`src/rtl/servo_slew_limiter.sv`:
```
// Rate limiter for the left/right continuous-rotation servo commands: each channel
// moves toward its target by at most MAX_STEP codes per step tick, braking to NEUTRAL when disabled.
module servo_slew_limiter #(
    parameter int         CLK_FREQ = 100_000_000,
    parameter int         STEP_HZ  = 1000,
    parameter int         MAX_STEP = 4,
    parameter logic [7:0] NEUTRAL  = 8'd128
) (
    input  logic       clk,
    input  logic       rst,
    input  logic       enable,
    input  logic [7:0] target_l,
    input  logic [7:0] target_r,
    output logic [7:0] servo_l,
    output logic [7:0] servo_r,
    output logic       settled,
    output logic [1:0] state
);

    localparam int              DIV     = CLK_FREQ / STEP_HZ;
    localparam int              CW      = $clog2(DIV);
    localparam logic [CW-1:0]   TICK_AT = CW'(DIV - 1);
    localparam logic [7:0]      STEP8   = 8'(MAX_STEP);
    localparam logic signed [8:0] STEP9 = 9'(MAX_STEP);

    typedef enum logic [1:0] {
        ST_IDLE  = 2'd0,
        ST_RAMP  = 2'd1,
        ST_HOLD  = 2'd2,
        ST_BRAKE = 2'd3
    } state_t;

    // Move cur toward tgt by at most MAX_STEP; lands exactly when within reach.
    function automatic logic [7:0] slew_step(input logic [7:0] cur, input logic [7:0] tgt);
        logic signed [8:0] d;
        d = $signed({1'b0, tgt}) - $signed({1'b0, cur});
        if (d > STEP9) begin
            slew_step = cur + STEP8;
        end else if (d < -STEP9) begin
            slew_step = cur - STEP8;
        end else begin
            slew_step = tgt;
        end
    endfunction

    logic          en_q;
    logic [7:0]    tl_q;
    logic [7:0]    tr_q;
    logic [CW-1:0] cnt_r;
    logic [7:0]    servo_l_r;
    logic [7:0]    servo_r_r;
    logic          settled_r;
    state_t        state_r;
    state_t        state_nxt_s;
    logic          tick_s;
    logic [7:0]    eff_l_s;
    logic [7:0]    eff_r_s;
    logic          at_target_s;

    // Register the drive inputs once per cycle
    always_ff @(posedge clk or posedge rst) begin
        if (rst) begin
            en_q <= 1'b0;
            tl_q <= NEUTRAL;
            tr_q <= NEUTRAL;
        end else begin
            en_q <= enable;
            tl_q <= target_l;
            tr_q <= target_r;
        end
    end

    // Step-period divider
    always_ff @(posedge clk or posedge rst) begin
        if (rst) begin
            cnt_r <= '0;
        end else if (tick_s) begin
            cnt_r <= '0;
        end else begin
            cnt_r <= cnt_r + CW'(1);
        end
    end

    // Effective targets, tick strobe and at-target compare
    always_comb begin
        tick_s      = (cnt_r == TICK_AT);
        eff_l_s     = en_q ? tl_q : NEUTRAL;
        eff_r_s     = en_q ? tr_q : NEUTRAL;
        at_target_s = (servo_l_r == eff_l_s) && (servo_r_r == eff_r_s);
    end

    // Slewed outputs move only on tick edges
    always_ff @(posedge clk or posedge rst) begin
        if (rst) begin
            servo_l_r <= NEUTRAL;
            servo_r_r <= NEUTRAL;
        end else if (tick_s) begin
            servo_l_r <= slew_step(servo_l_r, eff_l_s);
            servo_r_r <= slew_step(servo_r_r, eff_r_s);
        end else begin
            servo_l_r <= servo_l_r;
            servo_r_r <= servo_r_r;
        end
    end

    // Settled flag and FSM state register
    always_ff @(posedge clk or posedge rst) begin
        if (rst) begin
            settled_r <= 1'b1;
            state_r   <= ST_IDLE;
        end else begin
            settled_r <= at_target_s;
            state_r   <= state_nxt_s;
        end
    end

    // Next-state logic; state is reporting only and never gates the step rule
    always_comb begin
        state_nxt_s = state_r;
        case (state_r)
            ST_IDLE: begin
                if (en_q) begin
                    state_nxt_s = ST_RAMP;
                end else begin
                    state_nxt_s = ST_IDLE;
                end
            end
            ST_RAMP, ST_HOLD: begin
                if (!en_q) begin
                    state_nxt_s = ST_BRAKE;
                end else if (at_target_s) begin
                    state_nxt_s = ST_HOLD;
                end else begin
                    state_nxt_s = ST_RAMP;
                end
            end
            ST_BRAKE: begin
                if (en_q) begin
                    state_nxt_s = ST_RAMP;
                end else if (at_target_s) begin
                    state_nxt_s = ST_IDLE;
                end else begin
                    state_nxt_s = ST_BRAKE;
                end
            end
            default: begin
                state_nxt_s = ST_IDLE;
            end
        endcase
    end

    assign servo_l = servo_l_r;
    assign servo_r = servo_r_r;
    assign settled = settled_r;
    assign state   = state_r;

endmodule

```
`config.mk`:
```
export PLATFORM = ihp-sg13g2
export DESIGN_NAME = servo_slew_limiter
export DESIGN_NICKNAME = d
export VERILOG_FILES = /design/src/rtl/servo_slew_limiter.sv
export SDC_FILE = /design/constraint.sdc
export NUM_CORES = 1
export LEC_CHECK = 0
export ABC_AREA = 1
export BUFFER_PORTS_ARGS = -buffer_cell sg13g2_buf_2
export CORE_ASPECT_RATIO = 0.5
export CORE_MARGIN = 30
export CORE_UTILIZATION = 25
export CTS_CLUSTER_SIZE = 6
export DETAILED_ROUTE_END_ITERATION = 16
export PLACE_DENSITY = 0.39
export SLEW_MARGIN = 20
export SYNTH_ARGS = -nofsm -noshare
export SYNTH_HDL_FRONTEND = slang
export SYNTH_SLANG_ARGS = --single-unit
export TNS_END_PERCENT = 100
```
`constraint.sdc`:
```
create_clock -name clk -period 1.8 [get_ports clk]
set_input_delay 0 -clock clk [delete_from_list [all_inputs] [get_ports clk]]
set_output_delay 0 -clock clk [all_outputs]
set_load 0.02 [all_outputs]
```
==> impl_metrics.py, run 1 <==
metrics = {
    "yosys": {
        "yosys_register_bits": 53,
        "syn-num-nets": 469,
        "synth_cells": 450,
        "ys_seq_area_frac": 0.424,
        "ys_types": 29,
        "synth_area_leaders": "dfrbpq_1 (42%), nand2_1 (12%), xnor2_1 (6.6%), nand3_1 (6.5%), nand2_2 (4.8%)",
        "synthesis.area_mm2": 0.00612,
        "synth_top_cell_area_share": 0.424,
        "yosys_warnings": 1,
        "yosysTopAreaCell": "dfrbpq_1",
        "syn_avg_cell_area_um2": 13.6,
    },
    "setup_path": {
        "worst-path-max-fanout": 7,
        "critPathKind": "reg2reg",
        "crit_required_ns": 1.85,
        "ff2ff_setup_slack_ns": 0.06,
        "setup.worst_path.start_class": "flop",
        "cp_num_buf_inv": 3,
        "cp_slowest_cell": "dfrbpq_2",
        "crit_top_cell": "nand2_2",
        "end_kind": "flop",
        "cp_slowest_stage_delay_ns": 0.21,
        "cp_cell_sequence": "buf_8 > nand2_2 > xnor2_1 > buf_1 > inv_2 > xnor2_1 > nand2_1 > nor2b_1 > nand3_1 > nor2_1 > nor2b_2 > nand2_2 > nand2_2 > nand2_2 > nor2_2 > nand2b_1 > o21ai_1",
        "arrival_ns": 1.79,
        "critPathTopFamily": "simple AND/OR/NAND/NOR gates",
    },
    "detailed_routing": {
        "wl_per_cell_um": 22.2,
        "wl_um": 13100,
        "first_pass_iters": 4,
        "viasPerCell": 5.20,
        "wl_metal3_um": 5690,
        "wl_metal4_um": 37,
        "antenna_left": 0,
        "via_count": 3080,
        "dr.first_iter.drc_count": 95,
        "routedLengthmetal2_um": 7410,
        "drc_errors": 0,
    },
    "run": {
        "max-cap-violations": 0,
    },
    "timing": {
        "setup_violations": 0,
        "timing.fmax_mhz": 576,
        "finalHoldViolations": 0,
        "finalCriticalPeriod_ns": 1.74,
        "fin_crit_sh": 0.964,
        "slew_viol_final": 0,
        "worst_pin_slew_ns": 0.264,
        "drv_fanout": 0,
        "skew_ns": 0.00617,
        "rsz0062_at_grt": "true",
        "max-slew-margin-rel": 0.895,
    },
    "global_routing": {
        "overflow": 0,
        "grt_antenna_before_repair": 0,
        "track_usage": 0.0375,
        "grt_max_degree": 9,
        "grt_pass1_vias": 3246,
        "grt_pass1_wl_um": 20600,
    },
    "placement": {
        "dpl_cell_area_mm2": 0.00678,
        "dpl.cell_count": 540,
        "place.gp.congestion": 0.465,
        "hpwl_um": 10400,
        "io_buffers": 37,
    },
    "clocking": {
        "numCtsBuffers": 9,
        "cts-root-buf": "buf_8",
        "clk_pin_slew_ns": 0.04,
        "clockBufferDepth": 2,
        "cts_htree_levels": 3,
        "cts.sinks": 53,
        "cts_tree": "built",
        "insertion_delay_ns": 0.19,
    },
    "die": {
        "die-width_um": 281,
        "core_mm2": 0.0242,
        "taps": 0,
        "io_pins": 38,
        "rows": 29,
        "dieHeight_um": 171,
        "die_area_mm2": 0.0480,
        "initial_core_util": 0.253,
    },
    "cells_and_area": {
        "antenna_cells": 0,
        "final_cell_mix": "nand2_1 (90), buf_1 (71), inv_1 (52)",
        "fin_area_mm2": 0.00768,
        "final_common_cell": "nand2_1",
        "fillers": 1672,
        "syn_to_final_growth_pct": 25.4,
        "layout.nets": 610,
        "drive_above_1_share": 0.228,
        "final_util": 0.317,
        "instances_no_fill": 592,
    },
    "power": {
        "power.leakage_uw": 1.06,
        "power_density_mw_per_mm2": 333,
        "peakVddDrop_uv": 6430,
        "p_total_uw": 2560,
    },
    "status": {
        "status": "finished, final reports clean",
    },
    "min_path": {
        "hp-class": "in2async",
    },
}
[metal layers]
metal   vias to the layer above  global-route usage  part of all wire
Metal1                     1754                   -                 -
Metal2                     1316              0.0918              0.56
Metal3                       10              0.0618              0.43
Metal4                        0                   0            0.0028
Metal5                        -                   0                 0
[sequential cells by signal, summed over array words and instances (netlist names)]
signal   flops
tl_q         8
servo_l      8
servo_r      8
state        2
settled      1
en_q         1
tr_q         8
cnt_r       17
[path summary, 6_finish.rpt]
kind / from / end / depth (start not counted)
hold / removal: rst / tl_q[2]$_DFF_PP0_ / 2
setup reg to reg: en_q$_DFF_PP0_ / servo_l[1]$_DFFE_PP0P_ / 17
max in group asynchronous: rst / cnt_r[15]$_DFF_PP0_ / 4
hold reg to reg: cnt_r[2]$_DFF_PP0_ / cnt_r[2]$_DFF_PP0_ / 1
setup / recovery: en_q$_DFF_PP0_ / servo_l[1]$_DFFE_PP0P_ / 17
min in group clk: target_l[5] / tl_q[5]$_DFF_PP0_ / 2
[synth_stat cells]
cell type    n
inv_4        1
nor2b_2      2
buf_16       1
nand3b_1     3
nand4_1      3
a22oi_1      1
nand2_1    102
a21oi_1     26
buf_8        3
buf_2        4
buf_1        4
nand2_2     27
nor4_1       4
nor3_1      11
xor2_1       6
o21ai_1      8
inv_2        4
nand2b_1     4
nand3_1     44
nor2b_1      8
nor4_2       1
nor2_2       8
nor3_2       1
dfrbpq_1    53
and2_1       1
xnor2_1     28
nor2_1      39
or2_1        1
inv_1       52
[logic make-up (layout without fill, tap and decap cells)]
group           after synthesis  after routing  synth area share
buf+inv                      69            211            0.0824
simple gates                259            259             0.361
compound gates               35             35            0.0522
flops                        53             53             0.424
xor+xnor                     34             34            0.0806
[through the flow]
stage | TNS, ns | hold WS [ns] | worst slack (ns)
2_1_floorplan | 0 | 0.0322 | 0.235
3_3_place_gp | -0.0924 | 0.0915 | -0.0721
3_5_place_dp | -0.0428 | 0.0914 | -0.0428
4_1_cts | 0 | 0.180 | 0.000474
5_1_grt | -1.46 | 0.198 | -0.126
6_report | 0 | 0.178 | 0.0646
[repair_timing]
action	4_1_cts	5_1_grt
hold endpoints to repair	17	0
pin swaps	0	39
hold buffers	17	0
endpoints found under the setup margin	1	20
cloned	0	0
gates resized for setup	2	45
setup buffers	0	23
[cell type report]
| type | count | area [um2] | share of cell area |
|---|---|---|---|
| Clock buffer | 9 | 212 | 0.0277 |
| Clock inverter | 3 | 16.3 | 0.00213 |
| Inverter | 57 | 332 | 0.0433 |
| Multi-Input combinational cell | 328 | 3110 | 0.405 |
| Sequential cell | 53 | 2600 | 0.339 |
| Timing Repair Buffer | 142 | 1400 | 0.183 |
[power by group]
group / total (uW) / internal [uW] / switching [uW]
Combinational: 272 / 131 / 141
Sequential: 1590 / 1590 / 6.45
Clock: 693 / 374 / 319
[worst register-to-register path, delay by kind of cell (launching register included)]
| kind | cells | stage delay (ns) |
|---|---|---|
| flops | 1 | 0.21 |
| xor+xnor | 2 | 0.23 |
| simple gates | 11 | 0.87 |
| compound gates | 1 | 0.04 |
| buf+inv | 3 | 0.25 |
No activity file was read; power rests on OpenSTA's default activity.
==> inputs of run 2 (changes only) <==
--- a/config.mk
+++ b/config.mk
@@ -7,11 +7,11 @@
 export LEC_CHECK = 0
 export ABC_AREA = 1
 export BUFFER_PORTS_ARGS = -buffer_cell sg13g2_buf_2
-export CORE_ASPECT_RATIO = 0.5
 export CORE_MARGIN = 30
 export CORE_UTILIZATION = 25
 export CTS_CLUSTER_SIZE = 6
 export DETAILED_ROUTE_END_ITERATION = 16
+export GPL_TIMING_DRIVEN = 0
 export PLACE_DENSITY = 0.39
 export SLEW_MARGIN = 20
 export SYNTH_ARGS = -nofsm -noshare
==> impl_metrics.py, run 2 (synthesis results as in run 1) <==
metrics = {
    "placement": {
        "hpwl_um": 10500,
        "dpl_worst_slack_ns": -0.620,
        "io_buffers": 37,
        "dpl.cell_count": 500,
        "place.gp.congestion": 0.491,
    },
    "cells_and_area": {
        "fillers": 1693,
        "drive_above_1_share": 0.263,
        "largest-register": "cnt_r",
        "antenna_cells": 0,
        "layout.nets": 618,
        "final_cell_mix": "nand2_1 (75), buf_1 (75), nand2_2 (54)",
        "ff_latch_area_mm2": 0.00260,
        "syn_to_final_growth_pct": 27.7,
        "instances_no_fill": 600,
        "largest_reg_flops": 17,
        "multi_input_area_mm2": 0.00318,
    },
    "timing": {
        "drv_fanout": 0,
        "skew_ns": 0.00714,
        "slew_viol_final": 0,
        "timing.fmax_mhz": 568,
        "finalCriticalPeriod_ns": 1.76,
        "setup_slack_ns": 0.0407,
        "setup_violations": 0,
        "finalHoldViolations": 0,
        "rsz0062_at_grt": "true",
        "fin_crit_sh": 0.977,
        "max-slew-margin-rel": 0.892,
        "worst_pin_slew_ns": 0.270,
    },
    "setup_path": {
        "end_kind": "flop",
        "cp_slowest_cell": "dfrbpq_2",
        "crit_required_ns": 1.86,
        "setup.worst_path.start_class": "flop",
        "critPathKind": "reg2reg",
        "arrival_ns": 1.82,
        "worst-path-max-fanout": 6,
        "cp_cell_sequence": "buf_1 > nand2_2 > or2_1 > nand2_2 > nand2_2 > nand3_1 > nand3_1 > nand2_1 > nand3_1 > buf_1 > nand2_2 > nor2b_1 > nand2_1 > nand2b_2 > buf_8 > nand2_2 > nor2_2 > nor2_1 > a21oi_1",
        "cp_slowest_stage_delay_ns": 0.22,
        "crit_start": "en_q$_DFF_PP0_",
        "crit_top_cell": "nand2_2",
        "rr_startpoint": "en_q$_DFF_PP0_",
    },
    "global_routing": {
        "grt_max_degree": 9,
        "track_usage": 0.0391,
        "grt_pass1_wl_um": 21100,
        "grt_use_metal4": 0,
        "gr-usage-metal2": 0.0928,
        "top_usage_layer": "Metal2",
        "grt_antenna_before_repair": 0,
        "grt_pass1_vias": 3317,
        "use_metal3": 0.0662,
        "overflow": 0,
    },
    "min_path": {
        "hp-class": "in2async",
    },
    "die": {
        "core_mm2": 0.0242,
        "dieHeight_um": 216,
        "io_pins": 38,
        "die-width_um": 216,
        "initial_core_util": 0.253,
        "taps": 0,
        "rows": 41,
        "die_area_mm2": 0.0469,
    },
    "status": {
        "status": "finished, final reports clean",
    },
    "power": {
        "power_density_mw_per_mm2": 330,
        "peakVddDrop_uv": 10500,
        "p_total_uw": 2580,
        "power.leakage_uw": 1.05,
    },
    "clocking": {
        "numCtsBuffers": 9,
        "clk_pin_slew_ns": 0.03,
        "insertion_delay_ns": 0.18,
        "cts-root-buf": "buf_8",
        "cts_tree": "built",
        "clockBufferDepth": 2,
        "cts_htree_levels": 3,
        "cts.sinks": 53,
    },
    "detailed_routing": {
        "drc_errors": 0,
        "antenna_left": 0,
        "viasPerCell": 5.29,
        "dr.first_iter.drc_count": 106,
        "wl_per_cell_um": 23.2,
        "wl_um": 13900,
        "via_count": 3175,
        "first_pass_iters": 4,
    },
    "run": {
        "max-cap-violations": 0,
    },
}
-- run 2: changes by cell type in the layout (fill, tap and decap cells not counted), moves of 2 or more --
cell,change
nand2_2,+15
nand2_1,-15
buf_1,+4
buf_4,-2
buf_2,+3
buf_8,+4
nor2_2,+3
nor2_1,-3
-- run 2: per-layer routing --
layer | up-vias | part of all wire | wire length [um]
Metal5 | - | 0 | 0
Metal4 | 0 | 0.0070 | 97
Metal3 | 17 | 0.46 | 6370
Metal2 | 1400 | 0.54 | 7470
Metal1 | 1758 | - | -
-- run 2: worst paths after layout --
path                                          end  slack (ns)  cells past startpoint
setup / recovery           servo_r[0]$_DFFE_PP0P_        0.04                     19
hold reg to reg                cnt_r[0]$_DFF_PP0_        0.26                      1
setup reg to reg           servo_r[0]$_DFFE_PP0P_        0.04                     19
min in group clk               cnt_r[0]$_DFF_PP0_        0.26                      1
max in group asynchronous     cnt_r[10]$_DFF_PP0_        0.78                      5
hold / removal                  tr_q[7]$_DFF_PP1_        0.17                      2
-- run 2: critical path, delay by kind of cell (launching register included) --
| kind | cells | cell delay [ns] |
|---|---|---|
| AO/OA/AOI/OAI | 1 | 0.06 |
| buffers and inverters | 3 | 0.27 |
| flip-flops | 1 | 0.22 |
| AND/OR/NAND/NOR | 15 | 1.09 |
-- run 2: cell type report --
class	instances	share of cell area
Inverter	57	0.0418
Buffer	10	0.0162
Clock inverter	3	0.00209
Multi-Input combinational cell	328	0.407
Timing Repair Buffer	140	0.173
Sequential cell	53	0.333
Clock buffer	9	0.0272
-- run 2: where the power goes --
| group | switching [uW] | total [uW] | internal (uW) |
|---|---|---|---|
| Combinational | 150 | 289 | 139 |
| Clock | 321 | 696 | 374 |
| Sequential | 7.77 | 1590 | 1590 |
-- run 2: what timing repair did --
item,4_1_cts,5_1_grt
endpoints found under the setup margin,19,20
hold endpoints to repair,17,0
setup buffers,26,47
pin swaps,17,41
resized for setup,21,43
hold buffers,17,0
-- run 2: stage by stage --
stage / hold slack [ns] / util / cell area [um2] / setup TNS [ns]
floorplan: 0.0322 / - / 6120 / 0
CTS: 0.177 / 0.302 / 7290 / 0
global placement: 0.0914 / 0.267 / 6460 / -0.496
global route: 0.189 / 0.323 / 7820 / -1.89
finish: 0.174 / 0.323 / 7820 / 0
detailed placement: 0.0917 / 0.271 / 6550 / -9.61
==> inputs of run 3 (changes only) <==
--- a/config.mk
+++ b/config.mk
@@ -5,7 +5,6 @@
 export SDC_FILE = /design/constraint.sdc
 export NUM_CORES = 1
 export LEC_CHECK = 0
-export ABC_AREA = 1
 export BUFFER_PORTS_ARGS = -buffer_cell sg13g2_buf_2
 export CORE_MARGIN = 30
 export CORE_UTILIZATION = 25
==> impl_metrics.py, run 3 <==
metrics = {
    "setup_path": {
        "worst-path-max-fanout": 6,
        "crit_start": "servo_r[1]$_DFFE_PP0P_",
        "crit_top_cell": "a221oi_1",
        "crit_required_ns": 1.87,
        "arrival_ns": 2.27,
        "cp_slowest_stage_delay_ns": 0.20,
        "critPathTopFamily": "compound AO/OA/AOI/OAI gates",
        "cp_num_buf_inv": 5,
        "setup.worst_path.start_class": "flop",
        "end_kind": "flop",
        "critPathKind": "reg2reg",
        "cp_slowest_cell": "dfrbpq_2",
        "reg2reg_to": "servo_r[6]$_DFFE_PP0P_",
        "reg2regPathDepth": 16,
        "ff2ff_setup_slack_ns": -0.41,
        "cp_cell_sequence": "nand2b_2 > a21o_2 > a221oi_1 > buf_4 > buf_1 > a221oi_1 > buf_2 > nor3_2 > nand3b_1 > a221oi_1 > buf_2 > a21oi_2 > buf_8 > nor4_2 > o21ai_1 > mux2_1",
        "rr_startpoint": "servo_r[1]$_DFFE_PP0P_",
    },
    "cells_and_area": {
        "final_util": 0.339,
        "antenna_cells": 0,
        "largest_reg_flops": 17,
        "syn_to_final_growth_pct": 32.2,
        "fillers": 2005,
        "drive_above_1_share": 0.209,
        "fin_area_mm2": 0.00999,
        "final_common_cell": "buf_1",
        "final_cell_mix": "buf_1 (131), buf_2 (56), nand2_1 (54)",
        "layout.nets": 762,
        "largest-register": "cnt_r",
    },
    "detailed_routing": {
        "drc_errors": 0,
        "via_count": 4591,
        "viasPerCell": 6.14,
        "wl_metal4_um": 796,
        "first_pass_iters": 4,
        "dr.first_iter.drc_count": 296,
        "routedLengthmetal2_um": 11300,
        "wl_per_cell_um": 27.4,
        "routed.top_layer": "Metal5",
        "wl_um": 20500,
        "antenna_left": 0,
        "wl_metal3_um": 8330,
    },
    "global_routing": {
        "track_usage": 0.0503,
        "grt_pass1_vias": 4452,
        "grt_max_degree": 9,
        "grt_pass1_wl_um": 31400,
        "overflow": 0,
        "grt_antenna_before_repair": 0,
    },
    "clocking": {
        "cts_htree_levels": 3,
        "numCtsBuffers": 9,
        "cts.sinks": 53,
        "cts_tree": "built",
        "insertion_delay_ns": 0.18,
        "clockBufferDepth": 2,
        "cts-root-buf": "buf_8",
        "clk_pin_slew_ns": 0.03,
    },
    "power": {
        "power_density_mw_per_mm2": 266,
        "p_total_uw": 2660,
        "peakVddDrop_uv": 7650,
        "power.leakage_uw": 1.27,
    },
    "yosys": {
        "synth-main-ff-cell": "dfrbpq_1",
        "synth.most_common_cell": "nand2_1",
        "yosys_warnings": 1,
        "ys_types": 41,
        "synth_area_leaders": "dfrbpq_1 (34%), o21ai_1 (5.5%), nand2_1 (5.4%), nor2_1 (4.4%), xnor2_1 (4.4%)",
        "synth_top_cell_area_share": 0.344,
        "ys_seq_area_frac": 0.344,
        "synth_cells": 542,
        "yosys_register_bits": 53,
        "syn_avg_cell_area_um2": 13.9,
        "syn-num-nets": 561,
        "synthesis.area_mm2": 0.00756,
        "netlist_top_cells_count": "nand2_1 (56), dfrbpq_1 (53), nor2_1 (46), o21ai_1 (46), inv_1 (32)",
        "yosysTopAreaCell": "dfrbpq_1",
    },
    "timing": {
        "setup_slack_ns": -0.408,
        "skew_ns": 0.00443,
        "drv_fanout": 0,
        "setup_violations": 16,
        "finalHoldViolations": 0,
        "fin_crit_sh": 1.23,
        "finalCriticalPeriod_ns": 2.21,
        "rsz0062_at_grt": "true",
        "max-slew-margin-rel": 0.867,
        "worst_pin_slew_ns": 0.333,
        "timing.fmax_mhz": 453,
        "slew_viol_final": 0,
    },
    "die": {
        "die-width_um": 234,
        "die_area_mm2": 0.0547,
        "core_mm2": 0.0295,
        "rows": 45,
        "io_pins": 38,
        "dieHeight_um": 234,
        "taps": 0,
        "initial_core_util": 0.256,
    },
    "placement": {
        "io_buffers": 37,
        "hpwl_um": 15200,
        "dpl_cell_area_mm2": 0.00823,
        "dpl_worst_slack_ns": -1.18,
        "place.gp.congestion": 0.481,
    },
    "min_path": {
        "hp-class": "reg2reg",
        "min_to": "cnt_r[3]$_DFF_PP0_",
        "hold_depth": 1,
        "hold_path_startpoint": "cnt_r[3]$_DFF_PP0_",
    },
    "status": {
        "violations": "setup timing",
        "status": "complete, but fails checks",
    },
    "run": {
        "max-cap-violations": 0,
    },
}
## run 3: changes by cell type in the layout (fill, tap and decap cells not counted), sizes merged, moves of 8 or more
| cell | change |
|---|---|
| nor4 | +8 |
| o21ai | +38 |
| or3 | +10 |
| a21o | +11 |
| nand2 | -72 |
| and2 | +17 |
| nand3 | -16 |
| mux2 | +10 |
| a22oi | +20 |
| inv | -24 |
| buf | +87 |
| nand2b | +12 |
| a221oi | +15 |
## run 3: kinds of logic after synthesis
kind of cell	count (synthesis)	share of synthesized area
XOR/XNOR	36	0.0692
AND/OR/NAND/NOR	245	0.293
flip-flops	53	0.344
AO/OA/AOI/OAI	122	0.171
buffers and inverters	76	0.0990
multiplexers	10	0.0243
## run 3: report_power, final
group	internal, uW	switching (uW)
registers	1590	11.6
logic	163	165
clock network	399	331
total	2150	507
## run 3: repair_timing
item                                   CTS  global route
setup buffers                           85            23
setup endpoints to repair               25            23
cloned                                   0             0
endpoints found under the hold margin   17             0
pin swaps                               60            40
hold buffers                            17             0
resized for setup                       75            19
## run 3: worst reg2reg max path: stages, from the launching register on
cell      delay, ns
dfrbpq_2       0.20
nand2b_2       0.11
a21o_2         0.15
a221oi_1       0.16
buf_4          0.14
buf_1          0.07
a221oi_1       0.09
buf_2          0.11
nor3_2         0.11
nand3b_1       0.10
a221oi_1       0.16
buf_2          0.13
a21oi_2        0.08
buf_8          0.10
nor4_2         0.16
o21ai_1        0.09
mux2_1         0.13
## run 3: stage by stage
step                      TNS (ns)  hold slack, ns  instances
after floorplan              -1.97          0.0322        542
after global placement       -9.87          0.0910        579
after detailed placement    -20.78          0.0918        615
after CTS                    -4.40           0.256        727
after global routing         -7.36           0.258        748
final                        -5.53           0.276        748
## run 3: metal layers
metal / track usage / up-vias
Metal1: - / 2336
Metal2: 0.133 / 2082
Metal3: 0.0749 / 169
Metal4: 0 / 4
Metal5: 0 / -
## run 3: worst max path at each step
stage / cells after the start / to / slack (ns)
6_report: 16 / servo_r[6]$_DFFE_PP0P_ / -0.41
5_1_grt: 16 / servo_r[6]$_DFFE_PP0P_ / -0.51
4_1_cts: 16 / servo_r[6]$_DFFE_PP0P_ / -0.36
3_5_place_dp: 14 / servo_l[1]$_DFFE_PP0P_ / -1.18
3_3_place_gp: 11 / servo_l[0]$_DFFE_PP0P_ / -0.67
2_1_floorplan: 14 / servo_r[0]$_DFFE_PP0P_ / -0.29
## run 3: cell type report
| type | instances | area (um2) | share of cell area |
|---|---|---|---|
| flip-flops and latches | 53 | 2620 | 0.262 |
| repair buffers | 197 | 1990 | 0.199 |
| multi-input cells | 413 | 4370 | 0.438 |
| clock buffers | 13 | 241 | 0.0242 |
| plain buffers | 36 | 539 | 0.0540 |
| clock inverters | 3 | 16.3 | 0.00164 |
| inverters | 33 | 210 | 0.0211 |
